[config.mk]
export PLATFORM = ihp-sg13g2
export DESIGN_NAME = alarma_ctrl
export DESIGN_NICKNAME = d
export VERILOG_FILES = /design/src/rtl/alarma_ctrl.sv
export SDC_FILE = /design/constraint.sdc
export NUM_CORES = 1
export LEC_CHECK = 0
export BUFFER_PORTS_ARGS = -buffer_cell sg13g2_buf_2
export CAP_MARGIN = 20
export CORE_AREA = 18 18 124 85
export CTS_BUF_LIST = sg13g2_buf_2 sg13g2_buf_4 sg13g2_buf_8
export DETAILED_ROUTE_END_ITERATION = 12
export DIE_AREA = 0 0 142 103
export PLACE_DENSITY_LB_ADDON = 0.08
export SYNTH_ARGS = -nofsm -noshare
export SYNTH_HDL_FRONTEND = slang
export SYNTH_SLANG_ARGS = --single-unit
export TNS_END_PERCENT = 1
[constraint.sdc]
create_clock -name clk -period 1.2 [get_ports clk]
set_input_delay 0.06 -clock clk [delete_from_list [all_inputs] [get_ports clk]]
set_output_delay 0.06 -clock clk [all_outputs]
set_load 0.1 [all_outputs]
[src/rtl/alarma_ctrl.sv]
// Alarm controller fed by the alarm-equation output: arming, trigger debounce,
// entry delay, timed siren and saturating event count. Define ALARMA_LATCH_EN to latch the siren.
module alarma_ctrl #(
   parameter int DEB_LEN   = 3,
   parameter int ENTRY_DLY = 8,
   parameter int SIREN_LEN = 16
) (
   input  logic       clk,
   input  logic       rst_n,
   input  logic       arm,
   input  logic       disarm,
   input  logic       trig,
   output logic [1:0] state,
   output logic       armed,
   output logic       pending,
   output logic       siren,
   output logic [3:0] event_cnt
);

   localparam int DEB_W = (DEB_LEN   > 1) ? $clog2(DEB_LEN)   : 1;
   localparam int DLY_W = (ENTRY_DLY > 1) ? $clog2(ENTRY_DLY) : 1;

   // Debounce fires on the edge where the counter already holds DEB_LEN-1 and trig is
   // still high, so the counter never has to represent DEB_LEN itself.
   localparam logic [DEB_W-1:0] DEB_LAST = DEB_W'(DEB_LEN - 1);
   localparam logic [DLY_W-1:0] DLY_LAST = DLY_W'(ENTRY_DLY - 1);

   typedef enum logic [1:0] {
      S_DISARMED = 2'd0,
      S_ARMED    = 2'd1,
      S_ENTRY    = 2'd2,
      S_ALARM    = 2'd3
   } state_t;

   state_t           cur_q, nxt;
   logic [DEB_W-1:0] deb_q, deb_nxt;
   logic [DLY_W-1:0] dly_q, dly_nxt;
   logic [3:0]       evt_nxt;

`ifndef ALARMA_LATCH_EN
   localparam int SIR_W = (SIREN_LEN > 1) ? $clog2(SIREN_LEN) : 1;
   localparam logic [SIR_W-1:0] SIR_LAST = SIR_W'(SIREN_LEN - 1);
   logic [SIR_W-1:0] sir_q, sir_nxt;
`endif

   always_comb begin
      nxt     = cur_q;
      deb_nxt = deb_q;
      dly_nxt = dly_q;
      evt_nxt = event_cnt;
`ifndef ALARMA_LATCH_EN
      sir_nxt = sir_q;
`endif
      unique case (cur_q)
         S_DISARMED: begin
            deb_nxt = '0;
            if (arm && !disarm) nxt = S_ARMED;
         end
         S_ARMED: begin
            if (disarm) begin
               nxt     = S_DISARMED;
               deb_nxt = '0;
            end else if (!trig) begin
               deb_nxt = '0;
            end else if (deb_q == DEB_LAST) begin
               nxt     = S_ENTRY;
               deb_nxt = '0;
               dly_nxt = DLY_LAST;
            end else begin
               deb_nxt = deb_q + DEB_W'(1);
            end
         end
         S_ENTRY: begin
            if (disarm) begin
               nxt = S_DISARMED;
            end else if (dly_q == '0) begin
               nxt = S_ALARM;
               if (event_cnt != 4'd15) evt_nxt = event_cnt + 4'd1;
`ifndef ALARMA_LATCH_EN
               sir_nxt = SIR_LAST;
`endif
            end else begin
               dly_nxt = dly_q - DLY_W'(1);
            end
         end
         S_ALARM: begin
            if (disarm) begin
               nxt = S_DISARMED;
            end
`ifndef ALARMA_LATCH_EN
            else if (sir_q == '0) begin
               nxt     = S_ARMED;
               deb_nxt = '0;
            end else begin
               sir_nxt = sir_q - SIR_W'(1);
            end
`endif
         end
      endcase
   end

   // Output flags decode the next state so they switch on the same edge as state.
   always_ff @(posedge clk or negedge rst_n) begin
      if (!rst_n) begin
         cur_q     <= S_DISARMED;
         deb_q     <= '0;
         dly_q     <= '0;
`ifndef ALARMA_LATCH_EN
         sir_q     <= '0;
`endif
         event_cnt <= '0;
         armed     <= 1'b0;
         pending   <= 1'b0;
         siren     <= 1'b0;
      end else begin
         cur_q     <= nxt;
         deb_q     <= deb_nxt;
         dly_q     <= dly_nxt;
`ifndef ALARMA_LATCH_EN
         sir_q     <= sir_nxt;
`endif
         event_cnt <= evt_nxt;
         armed     <= (nxt != S_DISARMED);
         pending   <= (nxt == S_ENTRY);
         siren     <= (nxt == S_ALARM);
      end
   end

   assign state = cur_q;

endmodule
[ihp-sg13g2_excerpts/config.mk]
# Excerpt of ihp-sg13g2/config.mk
# A value set with ?= is a default, which the design's own settings replace.
export DONT_USE_CELLS += \
sg13g2_lgcp_1 \
sg13g2_sighold \
sg13g2_slgcp_1 \
sg13g2_dfrbp_2
export MIN_ROUTING_LAYER    ?= Metal2
export MAX_ROUTING_LAYER    ?= Metal5
[ihp-sg13g2_excerpts/tech.lef]
# Excerpt of ihp-sg13g2/lef/sg13g2_tech.lef
LAYER Metal2
  TYPE ROUTING ;
  DIRECTION VERTICAL ;
  PITCH 0.48 ;
  WIDTH 0.20 ;
END Metal2
LAYER Metal3
  TYPE ROUTING ;
  DIRECTION HORIZONTAL ;
  PITCH 0.42 ;
  WIDTH 0.20 ;
END Metal3
LAYER Metal4
  TYPE ROUTING ;
  DIRECTION VERTICAL ;
  PITCH 0.48 ;
  WIDTH 0.20 ;
END Metal4
LAYER Metal5
  TYPE ROUTING ;
  DIRECTION HORIZONTAL ;
  PITCH 0.42 ;
  WIDTH 0.20 ;
END Metal5
# Excerpt of ihp-sg13g2/lef/sg13g2_stdcell.lef
SITE CoreSite
  CLASS CORE ;
  SIZE 0.48 BY 3.78 ;
END CoreSite
[ihp-sg13g2_excerpts/setRC.tcl]
# Excerpt of ihp-sg13g2/setRC.tcl
# kohm/um and pF/um, for estimates until the routed wires are extracted.
set_layer_rc -layer Metal2 -resistance 2.53519E-03 -capacitance 1.69121E-04
set_layer_rc -layer Metal3 -resistance 1.54329E-03 -capacitance 1.82832E-04
set_layer_rc -layer Metal4 -resistance 6.31424E-04 -capacitance 1.66454E-04
set_layer_rc -layer Metal5 -resistance 6.84051E-04 -capacitance 8.57431E-05
set_wire_rc -signal -resistance 2.07259E-03 -capacitance 1.73072E-04
set_wire_rc -clock -resistance 2.48603E-03 -capacitance 1.44812E-04
[ihp-sg13g2_excerpts/cells.lib]
/* Excerpt of the cell library that the flow read, with its values unchanged. It holds, for a
   selection of cell families, the type with the most instances after synthesis of the first run. It
   also covers part of the worst setup path after synthesis of the first run. Delay tables are given
   for some arcs of that path. Everything else is left out. */
/* ihp-sg13g2/lib/sg13g2_stdcell_typ_1p20V_25C.lib */
library (sg13g2_stdcell_typ_1p20V_25C) {
  delay_model : table_lookup;
  capacitive_load_unit (1,pf);
  leakage_power_unit : "1pW";
  time_unit : "1ns";
  voltage_unit : "1V";
  input_threshold_pct_fall : 50;
  input_threshold_pct_rise : 50;
  nom_temperature : 25;
  nom_voltage : 1.2;
  output_threshold_pct_fall : 50;
  output_threshold_pct_rise : 50;
  slew_lower_threshold_pct_fall : 20;
  slew_lower_threshold_pct_rise : 20;
  slew_upper_threshold_pct_fall : 80;
  slew_upper_threshold_pct_rise : 80;
  operating_conditions (sg13g2_stdcell_typ_1p20V_25C) {
    process : 1;
    temperature : 25;
    voltage : 1.2;
  }
  lu_table_template (TIMING_DELAY_7x7ds1) {
    variable_1 : input_net_transition;
    variable_2 : total_output_net_capacitance;
  }
  cell (sg13g2_a21oi_1) {
    area : 9.072;
    cell_leakage_power : 114.477;
    pin (Y) {
      direction : "output";
      function : "!((A1*A2)+B1)";
    }
    pin (A1) {
      direction : "input";
      capacitance : 0.00301392;
    }
    pin (A2) {
      direction : "input";
      capacitance : 0.00304949;
    }
    pin (B1) {
      direction : "input";
      capacitance : 0.00287829;
    }
  }
  cell (sg13g2_buf_4) {
    area : 14.5152;
    pin (X) {
      direction : "output";
      function : "A";
      timing () {
        related_pin : "A";
        timing_sense : positive_unate;
        timing_type : combinational;
        cell_rise (TIMING_DELAY_7x7ds1) {
          index_1 ("0.0186, 0.0966, 0.174, 0.3294, 0.6408, 1.263, 2.5074");
          index_2 ("0.001, 0.0936, 0.156, 0.2592, 0.432, 0.72, 1.2");
          values ( \
            "0.0708627, 0.146472, 0.190494, 0.262318, 0.382614, 0.582578, 0.915767", \
            "0.112562, 0.189354, 0.233147, 0.305124, 0.425221, 0.625319, 0.958699", \
            "0.142069, 0.221334, 0.264958, 0.336668, 0.456993, 0.657009, 0.989728", \
            "0.186016, 0.270647, 0.313167, 0.384914, 0.504516, 0.704125, 1.03711", \
            "0.250398, 0.343617, 0.387176, 0.458528, 0.576566, 0.774763, 1.10751", \
            "0.343592, 0.452729, 0.497676, 0.567669, 0.685707, 0.882699, 1.21466", \
            "0.476174, 0.609273, 0.659483, 0.731131, 0.84833, 1.04444, 1.3752" \
          );
        }
      }
    }
    pin (A) {
      direction : "input";
      capacitance : 0.00370215;
    }
  }
  cell (sg13g2_dfrbpq_1) {
    area : 48.9888;
    cell_leakage_power : 510.516;
    pin (Q) {
      direction : "output";
      function : "IQ";
    }
    pin (CLK) {
      direction : "input";
      capacitance : 0.00276968;
    }
    pin (D) {
      direction : "input";
      capacitance : 0.00141962;
    }
    pin (RESET_B) {
      direction : "input";
      capacitance : 0.00508666;
    }
    ff (IQ,IQN) {
      clear : "RESET_B'";
      clocked_on : "CLK";
      next_state : "D";
    }
  }
  cell (sg13g2_nand2b_1) {
    area : 9.072;
    cell_leakage_power : 128.618;
    pin (Y) {
      direction : "output";
      function : "!(!A_N*B)";
      timing () {
        related_pin : "B";
        timing_sense : negative_unate;
        timing_type : combinational;
        cell_fall (TIMING_DELAY_7x7ds1) {
          index_1 ("0.0186, 0.0966, 0.174, 0.3294, 0.6408, 1.263, 2.5074");
          index_2 ("0.001, 0.0234, 0.039, 0.0648, 0.108, 0.18, 0.3");
          values ( \
            "0.0378554, 0.132506, 0.196462, 0.302053, 0.478916, 0.773413, 1.26427", \
            "0.0611691, 0.167966, 0.232847, 0.338875, 0.515902, 0.81089, 1.30158", \
            "0.0754259, 0.198831, 0.266945, 0.37446, 0.551809, 0.846785, 1.33795", \
            "0.0940075, 0.24977, 0.326231, 0.441276, 0.622631, 0.918241, 1.40941", \
            "0.118875, 0.329258, 0.423382, 0.556032, 0.754215, 1.0608, 1.55492", \
            "0.15409, 0.447406, 0.570418, 0.737968, 0.97323, 1.31611, 1.83709", \
            "0.205912, 0.609021, 0.783527, 1.00924, 1.31097, 1.72908, 2.32408" \
          );
        }
      }
    }
    pin (A_N) {
      direction : "input";
      capacitance : 0.00224218;
    }
    pin (B) {
      direction : "input";
      capacitance : 0.00302537;
    }
  }
  cell (sg13g2_nor4_2) {
    area : 21.7728;
    pin (Y) {
      direction : "output";
      function : "!(A+B+C+D)";
      timing () {
        related_pin : "D";
        timing_sense : negative_unate;
        timing_type : combinational;
        cell_rise (TIMING_DELAY_7x7ds1) {
          index_1 ("0.0186, 0.0966, 0.174, 0.3294, 0.6408, 1.263, 2.5074");
          index_2 ("0.001, 0.0468, 0.078, 0.1296, 0.216, 0.36, 0.6");
          values ( \
            "0.0622659, 0.339914, 0.524625, 0.829638, 1.33947, 2.18925, 3.60652", \
            "0.0865372, 0.365531, 0.550956, 0.856861, 1.36738, 2.21835, 3.6346", \
            "0.10441, 0.392836, 0.578081, 0.88404, 1.39485, 2.24543, 3.66182", \
            "0.129409, 0.45039, 0.636735, 0.941819, 1.453, 2.30386, 3.72115", \
            "0.166101, 0.55329, 0.753328, 1.06395, 1.57442, 2.42375, 3.84058", \
            "0.220015, 0.705173, 0.942359, 1.28658, 1.81679, 2.66525, 4.07752", \
            "0.301002, 0.919793, 1.21571, 1.63282, 2.23821, 3.14494, 4.57077" \
          );
        }
      }
    }
    pin (A) {
      direction : "input";
      capacitance : 0.00575888;
    }
    pin (B) {
      direction : "input";
      capacitance : 0.00571716;
    }
    pin (C) {
      direction : "input";
      capacitance : 0.00567206;
    }
    pin (D) {
      direction : "input";
      capacitance : 0.00553397;
    }
  }
  cell (sg13g2_o21ai_1) {
    area : 9.072;
    cell_leakage_power : 126.64;
    pin (Y) {
      direction : "output";
      function : "!((A1+A2)*B1)";
    }
    pin (A1) {
      direction : "input";
      capacitance : 0.00337155;
    }
    pin (A2) {
      direction : "input";
      capacitance : 0.0033406;
    }
    pin (B1) {
      direction : "input";
      capacitance : 0.00320963;
    }
  }
}
---- Yosys cells after proc, flatten, opt, wreduce, memory -nomap -nowiden ----
Index checks and enable logic that the tools add are counted.
word-level totals
  bits of input ports ..................... 5
  memories kept ........................... 0
  latch bits .............................. 0
  memory bits (read-only) ................. 0
  logic and storage cells ................. 68
  register bits after elaboration ......... 18
  memory bits (writable) .................. 0
  output and inout port bits .............. 9
cells by class
  multipliers ............................. 0
  multiplexer cells ....................... 26
  $lt $le $gt $ge ......................... 0
  reduce and logical (&&, ||, !) cells .... 13
  bitwise gates (word level) .............. 1
  add/subtract/negate cells ............... 4
  div/mod/pow operators ................... 0
  shifts and indexed selects .............. 0
  equal/unequal tests ..................... 16
operators by type and width
  operator                                             count
  2-to-1 mux 2 bit                                     13
  != test 2 bit, second input constant                 9
  2-to-1 mux 4 bit                                     4
  2-to-1 mux 3 bit                                     5
  equality test 2 bit, second input constant           5
  case mux 2 bit (4 select lines)                      1
  case mux 4 bit (2 select lines)                      1
  case mux 2 bit (3 select lines)                      1
  case mux 3 bit (2 select lines)                      1
  AND reduction 6 bit                                  1
  nonzero test 2 bit                                   3
  AND reduction 5 bit                                  1
  adder 4 x 1 -> 4 bit, second input constant          1
  zero test 4 bit                                      1
  != test 4 bit, second input constant                 1
  AND reduction 4 bit                                  1
  subtractor 4 x 1 -> 4 bit, second input constant     1
  zero test 3 bit                                      1
  AND reduction 3 bit                                  1
  nonzero test 3 bit                                   1
  subtractor 3 x 1 -> 3 bit, second input constant     1
  adder 2 x 1 -> 2 bit, second input constant          1
  equality test 2 x 1 -> 1 bit, second input constant  1
  zero test 2 bit                                      1
  3 further kinds                                      3

---- Longest topological paths before layout ----
Gate-level depths: netlist of the first run.
  depth after elaboration ................. 6
  depth in mapped cells ................... 5
  gate-level depth less buffers ........... 4

---- Worst setup path after synthesis of the first run ----
OpenSTA, ideal clock, no wires.
  kind .................................... register to register
  start ................................... register cur_q[1] (netlist: state[1])
  end ..................................... register event_cnt[2]
  period minus slack after synthesis ...... 1.330 ns
  setup time .............................. 0.124 ns
  data arrival time ....................... 1.205 ns
  stages on the path, launching flop included .. 6
  buffers on the path ..................... 1
  path slack .............................. -0.130 ns
  required time ........................... 1.076 ns
  cell sequence ........................... dfrbpq_1 > buf_4 > nand2b_1 > nor4_2 > nand3_1 > mux2_1
on the way
  word-level cells in the longest chain between the ends .. 2
ends and longest elaborated chain
  element                               RTL line  source
  from (decl)                           35        state_t cur_q, nxt;
  from (signal assigned)                116       cur_q <= nxt;
  equality test 2 bit                   54        unique case (cur_q)
  AND reduction 4 bit (no source line)  -
  to (signal assigned)                  122       event_cnt <= evt_nxt;
  to (decl)                             17        output logic [3:0] event_cnt
No other way between the ends.
A chain may end at the register's enable or synchronous reset.

---- Worst setup path after layout of the first run ----
  start ................................... register dly_q[0]
  end ..................................... register event_cnt[2]
on the way
  word-level cells in the longest chain between the ends .. 2
ends and longest elaborated chain
  element                               RTL line  source
  from (decl)                           37        logic [DLY_W-1:0] dly_q, dly_nxt;
  from (signal assigned)                118       dly_q <= dly_nxt;
  zero test 3 bit                       76        end else if (dly_q == '0) begin
  AND reduction 4 bit (no source line)  -
No other way between the ends.

---- Use of the excerpt's cells after synthesis of the first run ----
instances and area
  cell type         count  area (um^2)
  dfrbpq_1          18     881.8
  o21ai_1           12     108.9
  a21oi_1           9      81.6
  nand2b_1          8      72.6
  nor4_2            1      21.8
  buf_4             1      14.5
  other types (18)  50     462.6
  total             99     1643.7

---- Worst setup path after synthesis of the first run, arc by arc ----
OpenSTA, ideal clock, no wires.
launch
  kind .................................... register to register
  clock arrival at the launching flip-flop .. 0.0000 ns
arcs
  cell type  pins      edge in and out  slew at the input (ns)  fanout  load capacitance (pF)  cell delay (ns)
  dfrbpq_1   CLK -> Q  rise -> rise     0.0000                  2       0.1039                 0.4358
  buf_4      A -> X    rise -> rise     0.4256                  9       0.0284                 0.2317
  nand2b_1   B -> Y    rise -> fall     0.0616                  1       0.0054                 0.0704
  nor4_2     D -> Y    fall -> rise     0.0494                  6       0.0179                 0.1744
  nand3_1    C -> Y    rise -> fall     0.2109                  1       0.0050                 0.1332
  mux2_1     S -> X    fall -> rise     0.1330                  1       0.0014                 0.1599
at the end point
  data arrival time ....................... 1.2054 ns
  required time ........................... 1.0755 ns
  path slack .............................. -0.1299 ns

==> Flow_metrics.wiki, run 1 <==
{| class="wikitable"
! Metric !! Value
|-
| Final period util || 87.9%
|-
| Post-cts sizing count || 0
|-
| Status || finished clean
|-
| Worst Path Class, Setup || flip-flop to flip-flop
|-
| Layout cell share with drive strength beyond 1 || 18.7%
|-
| F_max || 948 MHz
|-
| Synth warn || 1
|-
| Overall overflow remaining after global route || 0
|-
| CTS Hold Buffers Added || 0
|-
| Worst VDD drop || 2.24 mV
|-
| Leakage power figure || 310 nW
|-
| Max-cap violations || 0
|-
| Worst min-delay path category || input port to flip-flop
|-
| Antenna violations before repair || 0
|-
| RSZ-0062 raised after global routing || no
|-
| WP buf/inv || 0
|-
| Final setup skew || 0.00428 ns
|-
| P per Cell Area || 672 nW/um^2
|-
| Floorplan row count || 17
|-
| Die Area || 14,600 sq um
|-
| Initial core utilization || 24.2%
|-
| Number of nets in the layout || 127
|-
| HPWL after detailed placement || 2.25 mm
|-
| Routed len/inst || 23.8 um
|-
| Sinks on Clock Net || 18
|-
| GRT Resource Usage Total || 3.18%
|-
| Via count || 740
|-
| Filler-free cell count of the finished design || 123
|-
| Post-CTS repair timing setup buffer count || 0
|-
| Setup WS post-layout || 0.145 ns
|-
| Buffers added on ports || 13
|-
| Total DRC errors in the routed layout || 0
|-
| Root Driver || buf_4
|-
| Number of pins with negative max-slew slack in the final report || 0
|-
| WP data required || 1.27 ns
|-
| Wire length of the first global-routing pass || 5.03 mm
|-
| Footprint of the multi-input gates || 679 sq um
|-
| Vias per inst || 6.02
|-
| Minimum clock period after layout || 1.05 ns
|-
| Count of state elements after synthesis || 18
|-
| Later-pin clock latency in the skew report || 0.19 ns
|-
| Kind of cell with the highest combined delay on the critical path || simple AND/OR/NAND/NOR gates
|-
| Htree depth || 2
|-
| First-pass DRT Iterations || 4
|-
| Largest incremental delay on the critical path || 0.26 ns
|-
| Startpoint type of the worst setup path || flip-flop
|-
| Maximum number of pins on one net before global-route repair || 9
|-
| Placed cell area || 1760 sq um
|-
| Number of global-route vias before repair || 832
|-
| Hold violation total from the final report || 0
|-
| Bufs on Longest Clock Path || 2
|-
| Master of the slowest instance on the critical path || nor4_2
|-
| Syn_nets || 104
|-
| Antenna diode count || 0
|-
| Area of the placeable core || 6790 sq um
|-
| Starting DRT DRC Count || 14
|-
| Total clock buffers created by CTS || 5
|-
| CTS tree || built
|-
| Avg Cell Area, Syn || 16.6 sq um
|-
| Power consumption || 0.00125 W
|-
| Area of the mapped netlist || 1640 sq um
|-
| Slew @ Worst Pin || 0.265 ns
|-
| Worst EP arrival || 1.13 ns
|-
| # setup viols final || 0
|-
| Number of placed instances with taps included || 115
|-
| Sum of Metal3 wire segment lengths after detailed routing || 1.63 mm
|-
| Sort of element at the end of the critical path || flip-flop
|-
| Worst slack, placed || 0.166 ns
|-
| Die Height || 103 um
|-
| # IOs || 14
|-
| Relative slew margins || 89.4%
|-
| Proportion of synthesized chip area in sequential cells || 53.6%
|-
| CP Max Fanout || 6
|-
| Sequential cell area || 885 sq um
|-
| Global placer's final weighted congestion || 0.447
|-
| Layout overhead on the synthesized area || 12.9%
|-
| Routed WL || 2.92 mm
|-
| Post-Synthesis Cells || 99
|-
| List of cells traversed by the critical path || or2_1 -> nor4_2 -> nand3_1 -> mux2_1
|-
| Max-fanout violation count || 0
|-
| Sum of routed wire segments on Metal2 || 1.29 mm
|-
| Fillers || 484
|-
| Well tap count || 0
|-
| Final std cell area, no fill || 1860 sq um
|-
| X dimension of the die || 142 um
|-
| Count of nets left with antenna violations after detail routing || 0
|-
| Metal4 WL || 0 um
|-
| Worst-path clk slew || 0.04 ns
|-
| Setup_tns || 0 ns
|-
| Unique cell type count in the Yosys netlist || 24
|}
==> cells in the final DEF (no fill, tap or decap) <==
master / Yosys / layout
dfrbpq_1: 18 / 16
buf_2: 0 / 14
o21ai_1: 12 / 12
inv_1: 7 / 9
a21oi_1: 9 / 9
nand2b_1: 8 / 8
nor2_1: 8 / 8
nor3_1: 6 / 6
nand2_1: 6 / 6
buf_1: 1 / 6
buf_4: 1 / 5
or3_1: 3 / 3
and2_1: 3 / 3
a22oi_1: 3 / 3
nand3_1: 3 / 3
nand3b_1: 2 / 2
dfrbpq_2: 0 / 2
nor2b_2: 1 / 1
nor2b_1: 1 / 1
a21o_1: 1 / 1
xor2_1: 1 / 1
or2_1: 1 / 1
nor4_2: 1 / 1
mux2_1: 1 / 1
nand4_1: 1 / 1
==> metrics by stage <==
| step | util (%) | hold WS [ns] |
|---|---|---|
| 2_1_floorplan | - | 0.157 |
| 3_3_place_gp | 26.0 | 0.264 |
| 3_5_place_dp | 26.0 | 0.263 |
| 4_1_cts | 27.4 | 0.0677 |
| 5_1_grt | 27.4 | 0.0874 |
| 6_report | 27.4 | 0.0698 |
==> path summary, 6_finish.rpt <==
check / startpoint / to / slack (ns) / cells after the start
hold / removal: arm / armed$_DFF_PN0_ / 0.07 / 3
min in group asynchronous: rst_n / sir_q[1]$_DFFE_PN0P_ / 0.11 / 1
setup / recovery: dly_q[0]$_DFFE_PN0P_ / event_cnt[2]$_DFFE_PN0P_ / 0.15 / 4
hold reg to reg: sir_q[3]$_DFFE_PN0P_ / sir_q[3]$_DFFE_PN0P_ / 0.28 / 1
setup reg to reg: dly_q[0]$_DFFE_PN0P_ / event_cnt[2]$_DFFE_PN0P_ / 0.15 / 4
max in group asynchronous: rst_n / pending$_DFF_PN0_ / 0.80 / 2
==> where the power goes <==
part | internal, W | switching (W)
Sequential | 0.000823 | 0.0000166
Clock | 0.000174 | 0.000146
Combinational | 0.0000287 | 0.0000598
Total | 0.00103 | 0.000222
==> synthesized netlist by cell type <==
library cell	instances	area, sq um
a21o_1	1	12.7
a21oi_1	9	81.6
a22oi_1	3	32.5
and2_1	3	27.2
buf_1	1	7.26
buf_4	1	14.5
buf_8	1	23.6
dfrbpq_1	18	882
inv_1	7	38.1
mux2_1	1	18.1
nand2_1	6	43.5
nand2b_1	8	72.6
nand3_1	3	27.2
nand3b_1	2	25.4
nand4_1	1	10.9
nor2_1	8	58.1
nor2b_1	1	9.07
nor2b_2	1	12.7
nor3_1	6	54.4
nor4_2	1	21.8
o21ai_1	12	109
or2_1	1	9.07
or3_1	3	38.1
xor2_1	1	14.5
==> worst register-to-register path, stage delays in order, from the launching register on <==
cell and delay [ns]:
dfrbpq_1 0.22, or2_1 0.16, nor4_2 0.26, nand3_1 0.15, mux2_1 0.15
==> flip-flops by register name, indices dropped and copies added, names as in the netlist <==
register / flops
event_cnt: 4
deb_q: 2
armed: 1
siren: 1
pending: 1
state: 2
sir_q: 4
dly_q: 3
==> logic make-up (layout without fill, tap and decap cells) <==
group | Yosys count | count (layout) | share of synthesized area, %
mux | 1 | 1 | 1.10
buf+inv | 10 | 34 | 5.08
compound gates | 25 | 25 | 14.3
simple gates | 44 | 44 | 24.9
flops | 18 | 18 | 53.6
xor+xnor | 1 | 1 | 0.883
==> routing by layer <==
layer | vias up | part of all wire, % | GRT usage, %
Metal3 | 0 | 56 | 6.09
Metal2 | 339 | 44 | 6.64
Metal1 | 401 | - | -
Metal4 | 0 | 0 | 0
Metal5 | - | 0 | 0
==> area by class of cell <==
type	count	area share, %
Sequential cell	18	47.7
Clock inverter	2	0.587
Inverter	7	2.05
Clock buffer	6	4.40
Timing Repair Buffer	19	8.70
Multi-Input combinational cell	71	36.6
(Power assumes the default switching activity.)
==> run 2: changes to the inputs <==
Settings changed: MAX_ROUTING_LAYER from default to Metal4.
==> Flow_metrics.wiki, run 2 (synthesis gave the netlist of run 1 again) <==
{| class="wikitable"
! Metric !! Value
|-
| Status || finished clean
|-
| Worst-path clk slew || 0.04 ns
|-
| Leading cell type in the layout, fill and taps excluded || dfrbpq_1
|-
| Sequential cell area || 885 sq um
|-
| Worst R2R End || event_cnt[2]$_DFFE_PN0P_
|-
| X dimension of the die || 142 um
|-
| R2R Setup Slk || 0.14 ns
|-
| Worst-case reg-to-reg path depth || 4
|-
| Relative slew margins || 89.3%
|-
| Total DRC errors in the routed layout || 0
|-
| Area of the placeable core || 6790 sq um
|-
| Worst EP arrival || 1.13 ns
|-
| Routed len/inst || 23.8 um
|-
| Internal power contribution || 0.00103 W
|-
| Bufs on Longest Clock Path || 2
|-
| Floorplan row count || 17
|-
| Sequential share of power || 67.2%
|-
| CTS tree || built
|-
| Leakage power figure || 310 nW
|-
| Setup_tns || 0 ns
|-
| Final period util || 88.0%
|-
| P per Cell Area || 673 nW/um^2
|-
| GRT Resource Usage Total || 4.41%
|-
| Net switching power of the design || 0.000223 W
|-
| Hold slack || 0.0697 ns
|-
| Logic gate share of total power || 7.1%
|-
| Clk network pwr share || 25.7%
|-
| Registers with the most flip-flops || event_cnt: 4 flops, sir_q: 4 flops, dly_q: 3 flops
|-
| Root Driver || buf_4
|-
| Final Core Density || 27.4%
|-
| Vias per inst || 6.04
|-
| Antenna violations before repair || 0
|-
| Worst setup startpoint || dly_q[0]$_DFFE_PN0P_
|-
| Number of global-route vias before repair || 840
|-
| Well tap count || 0
|-
| Die Height || 103 um
|-
| Filler-free cell count of the finished design || 123
|-
| Switching power as a share of total power || 17.9%
|-
| Startpoint type of the worst setup path || flip-flop
|-
| Post-CTS repair timing setup buffer count || 0
|-
| Post-cts sizing count || 0
|-
| CTS Hold Buffers Added || 0
|-
| Worst Path Class, Setup || flip-flop to flip-flop
|-
| Worst VDD drop || 2.27 mV
|-
| Antenna diode count || 0
|-
| Critical R2R Launch || dly_q[0]$_DFFE_PN0P_
|-
| Depth of the worst hold-timing path || 3
|-
| Source of the worst hold timing path || arm
|-
| RSZ-0062 raised after global routing || no
|-
| Count of nets left with antenna violations after detail routing || 0
|-
| Max-fanout violation count || 0
|-
| Routed WL || 2.93 mm
|-
| # IOs || 14
|-
| Total clock buffers created by CTS || 5
|-
| Final setup skew || 0.00434 ns
|-
| Number of placed instances with taps included || 115
|-
| # setup viols final || 0
|-
| Starting DRT DRC Count || 23
|-
| Hold violation total from the final report || 0
|-
| Wire length of the first global-routing pass || 5.03 mm
|-
| Maximum number of pins on one net before global-route repair || 9
|-
| WP data required || 1.27 ns
|-
| CP Max Fanout || 6
|-
| Initial core utilization || 24.2%
|-
| Max-cap violations || 0
|-
| Via count || 743
|-
| Layout overhead on the synthesized area || 12.9%
|-
| Hold path endpoint || armed$_DFF_PN0_
|-
| F_max || 947 MHz
|-
| Htree depth || 2
|-
| Slew @ Worst Pin || 0.267 ns
|-
| Number of pins with negative max-slew slack in the final report || 0
|-
| Die Area || 14,600 sq um
|-
| Buffers added on ports || 13
|-
| Worst min-delay path category || input port to flip-flop
|-
| Footprint of the multi-input gates || 679 sq um
|-
| Sort of element at the end of the critical path || flip-flop
|-
| Global placer's final weighted congestion || 0.552
|-
| Layout cell share with drive strength beyond 1 || 18.7%
|-
| Later-pin clock latency in the skew report || 0.19 ns
|-
| HPWL after detailed placement || 2.25 mm
|-
| Minimum clock period after layout || 1.06 ns
|-
| First-pass DRT Iterations || 4
|-
| Overall overflow remaining after global route || 0
|-
| Commonest cells after routing, fill and taps aside || 16 x dfrbpq_1, 14 x buf_2, 12 x o21ai_1, 9 x inv_1, 9 x a21oi_1
|-
| Number of nets in the layout || 127
|-
| Sinks on Clock Net || 18
|-
| Fillers || 484
|}
-- run 2: cell counts in the layout (fill, tap and decap cells not counted) --
Identical to the previous run, type by type.
-- run 2: how the worst max path moves through the flow --
stage	endpoint	slack (ns)
after global placement	event_cnt[2]$_DFFE_PN0P_	0.16
after CTS	event_cnt[2]$_DFFE_PN0P_	0.14
after floorplan	event_cnt[2]$_DFFE_PN0P_	0.05
final	event_cnt[2]$_DFFE_PN0P_	0.14
after global routing	event_cnt[2]$_DFFE_PN0P_	0.06
after detailed placement	event_cnt[2]$_DFFE_PN0P_	0.17
-- run 2: layout make-up --
class,instances,share of cell area [%]
Clock inverter,2,0.587
Clock buffer,6,4.40
Inverter,7,2.05
Sequential cell,18,47.7
Multi-Input combinational cell,71,36.6
Timing Repair Buffer,19,8.70
-- run 2: power groups by stage --
stage / clock (W) / combinational, W / sequential [W]
6_report: 0.000321 / 0.0000885 / 0.000840
3_3_place_gp: 0 / 0.0000907 / 0.000849
5_1_grt: 0.000370 / 0.0000987 / 0.000841
4_1_cts: 0.000334 / 0.0000899 / 0.000839
3_5_place_dp: 0 / 0.0000893 / 0.000849
2_1_floorplan: 0 / 0.0000402 / 0.000869
-- run 2: per-layer routing --
layer | wire length [um] | vias to the layer above | track usage, %
Metal1 | - | 399 | -
Metal2 | 1280 | 344 | 6.71
Metal3 | 1650 | 0 | 6.05
Metal4 | 0 | 0 | 0
Metal5 | 0 | - | -
-- run 2: critical path, cell delays in order (launching register included) --
cell      delay [ns]
dfrbpq_1        0.22
or2_1           0.16
nor4_2          0.26
nand3_1         0.15
mux2_1          0.15
-- run 2: metrics by stage --
| step | total power (W) | area (sq um) | setup WS, ns |
|---|---|---|---|
| floorplan | 0.000909 | 1650 | 0.0523 |
| global placement | 0.000939 | 1760 | 0.164 |
| detailed placement | 0.000938 | 1760 | 0.166 |
| CTS | 0.00126 | 1860 | 0.142 |
| global route | 0.00131 | 1860 | 0.0613 |
| finish | 0.00125 | 1860 | 0.144 |
==> run 3: changes to the inputs <==
Settings changed: CAP_MARGIN 20 to 15, RECOVER_POWER from default to 50.
==> Flow_metrics.wiki, run 3 (synthesis gave the netlist of run 1 again) <==
{| class="wikitable"
! Metric !! Value
|-
| Worst-case reg-to-reg path depth || 4
|-
| Master of the slowest instance on the critical path || nor4_2
|-
| Worst Path Class, Setup || flip-flop to flip-flop
|-
| F_max || 947 MHz
|-
| # IOs || 14
|-
| Die Area || 14,600 sq um
|-
| Well tap count || 0
|-
| Antenna violations before repair || 0
|-
| WP data required || 1.27 ns
|-
| Commonest cells after routing, fill and taps aside || 17 x dfrbpq_1, 12 x o21ai_1, 10 x buf_2, 10 x buf_1
|-
| Leakage power figure || 310 nW
|-
| Routed len/inst || 23.6 um
|-
| X dimension of the die || 142 um
|-
| Bufs on Longest Clock Path || 2
|-
| # setup viols final || 0
|-
| Minimum clock period after layout || 1.06 ns
|-
| Internal power contribution || 0.00102 W
|-
| Die Height || 103 um
|-
| Source of the worst hold timing path || arm
|-
| Worst min-delay path category || input port to flip-flop
|-
| Final Core Density || 27.2%
|-
| Switching power as a share of total power || 17.9%
|-
| Total DRC errors in the routed layout || 0
|-
| Post-CTS repair timing setup buffer count || 0
|-
| Via count || 740
|-
| Sequential share of power || 67.2%
|-
| Worst EP arrival || 1.13 ns
|-
| Root Driver || buf_4
|-
| Htree depth || 2
|-
| Number of nets in the layout || 127
|-
| Floorplan row count || 17
|-
| Logic gate share of total power || 7.0%
|-
| GRT Resource Usage Total || 4.41%
|-
| R2R Setup Slk || 0.14 ns
|-
| Net switching power of the design || 0.000223 W
|-
| CTS Hold Buffers Added || 0
|-
| Kind of cell with the highest combined delay on the critical path || simple AND/OR/NAND/NOR gates
|-
| Maximum number of pins on one net before global-route repair || 9
|-
| CP Max Fanout || 6
|-
| Final period util || 88.0%
|-
| Total clock buffers created by CTS || 5
|-
| Count of nets left with antenna violations after detail routing || 0
|-
| Critical R2R Launch || dly_q[0]$_DFFE_PN0P_
|-
| P per Cell Area || 675 nW/um^2
|-
| Largest incremental delay on the critical path || 0.26 ns
|-
| Initial core utilization || 24.2%
|-
| Global placer's final weighted congestion || 0.552
|-
| Area of the placeable core || 6790 sq um
|-
| Sort of element at the end of the critical path || flip-flop
|-
| Routed WL || 2.91 mm
|-
| Worst R2R End || event_cnt[2]$_DFFE_PN0P_
|-
| Layout cell share with drive strength beyond 1 || 14.6%
|-
| Hold path endpoint || armed$_DFF_PN0_
|-
| Slew @ Worst Pin || 0.423 ns
|-
| Overall overflow remaining after global route || 0
|-
| Leading cell type in the layout, fill and taps excluded || dfrbpq_1
|-
| Worst-path clk slew || 0.04 ns
|-
| Final setup skew || 0.00440 ns
|-
| Buffers added on ports || 13
|-
| Number of pins with negative max-slew slack in the final report || 0
|-
| Startpoint type of the worst setup path || flip-flop
|-
| Registers with the most flip-flops || event_cnt: 4 flops, sir_q: 4 flops, dly_q: 3 flops
|-
| Starting DRT DRC Count || 21
|-
| Hold violation total from the final report || 0
|-
| Wire length of the first global-routing pass || 5.03 mm
|-
| Layout overhead on the synthesized area || 12.4%
|-
| First-pass DRT Iterations || 4
|-
| List of cells traversed by the critical path || or2_1 -> nor4_2 -> nand3_1 -> mux2_1
|-
| Later-pin clock latency in the skew report || 0.19 ns
|-
| Worst VDD drop || 2.26 mV
|-
| Depth of the worst hold-timing path || 3
|-
| Status || finished clean
|-
| Sinks on Clock Net || 18
|-
| RSZ-0062 raised after global routing || no
|-
| Clk network pwr share || 25.7%
|-
| CTS tree || built
|-
| Setup_tns || 0 ns
|-
| Vias per inst || 6.02
|-
| WP buf/inv || 0
|-
| Relative slew margins || 83.1%
|-
| HPWL after detailed placement || 2.25 mm
|-
| Antenna diode count || 0
|-
| Max-cap violations || 0
|-
| Post-cts sizing count || 0
|-
| Max-fanout violation count || 0
|-
| Number of global-route vias before repair || 840
|}
-- run 3: power by group through the flow --
stage / clock (W) / sequential [W] / combinational, W
after floorplan: 0 / 0.000869 / 0.0000402
after global placement: 0 / 0.000849 / 0.0000907
after detailed placement: 0 / 0.000849 / 0.0000893
after CTS: 0.000334 / 0.000839 / 0.0000899
after global routing: 0.000370 / 0.000840 / 0.0000978
final: 0.000321 / 0.000839 / 0.0000875
-- run 3: worst max path at each step --
stage / depth (start not counted) / startpoint / slack, ns / to
4_1_cts: 4 / dly_q[0]$_DFFE_PN0P_ / 0.14 / event_cnt[2]$_DFFE_PN0P_
2_1_floorplan: 5 / state[1]$_DFF_PN0_ / 0.05 / event_cnt[2]$_DFFE_PN0P_
3_3_place_gp: 4 / dly_q[0]$_DFFE_PN0P_ / 0.16 / event_cnt[2]$_DFFE_PN0P_
3_5_place_dp: 4 / dly_q[0]$_DFFE_PN0P_ / 0.17 / event_cnt[2]$_DFFE_PN0P_
5_1_grt: 4 / state[0]$_DFF_PN0_ / 0.05 / dly_q[1]$_DFFE_PN0P_
6_report: 4 / dly_q[0]$_DFFE_PN0P_ / 0.14 / event_cnt[2]$_DFFE_PN0P_
-- run 3: worst min-delay path, delay by kind of cell --
kind / cells / cell delay, ns
buf+inv: 1 / 0.06
simple gates: 2 / 0.07
-- run 3: cell type report --
| cell class | instances | area (sq um) |
|---|---|---|
| Clock buffer | 6 | 81.6 |
| Sequential cell | 18 | 884 |
| Multi-Input combinational cell | 71 | 679 |
| Fill cell | 485 | 4940 |
| Inverter | 7 | 38.1 |
| Clock inverter | 2 | 10.9 |
| Timing Repair Buffer | 19 | 154 |
-- run 3: stage by stage --
stage	hold WS (ns)	setup slack (ns)	area (sq um)	instances	power, W
4_1_cts	0.0677	0.142	1860	123	0.00126
2_1_floorplan	0.157	0.0523	1650	99	0.000909
3_5_place_dp	0.263	0.166	1760	115	0.000938
3_3_place_gp	0.264	0.164	1760	115	0.000939
5_1_grt	0.0875	0.0493	1850	123	0.00131
6_report	0.0696	0.144	1850	123	0.00125
-- run 3: layer usage --
| metal | track usage [%] | wire length (um) | share of wire [%] |
|---|---|---|---|
| Metal5 | - | 0 | 0 |
| Metal4 | 0 | 4 | 0.14 |
| Metal3 | 6.05 | 1630 | 56 |
| Metal2 | 6.71 | 1270 | 44 |
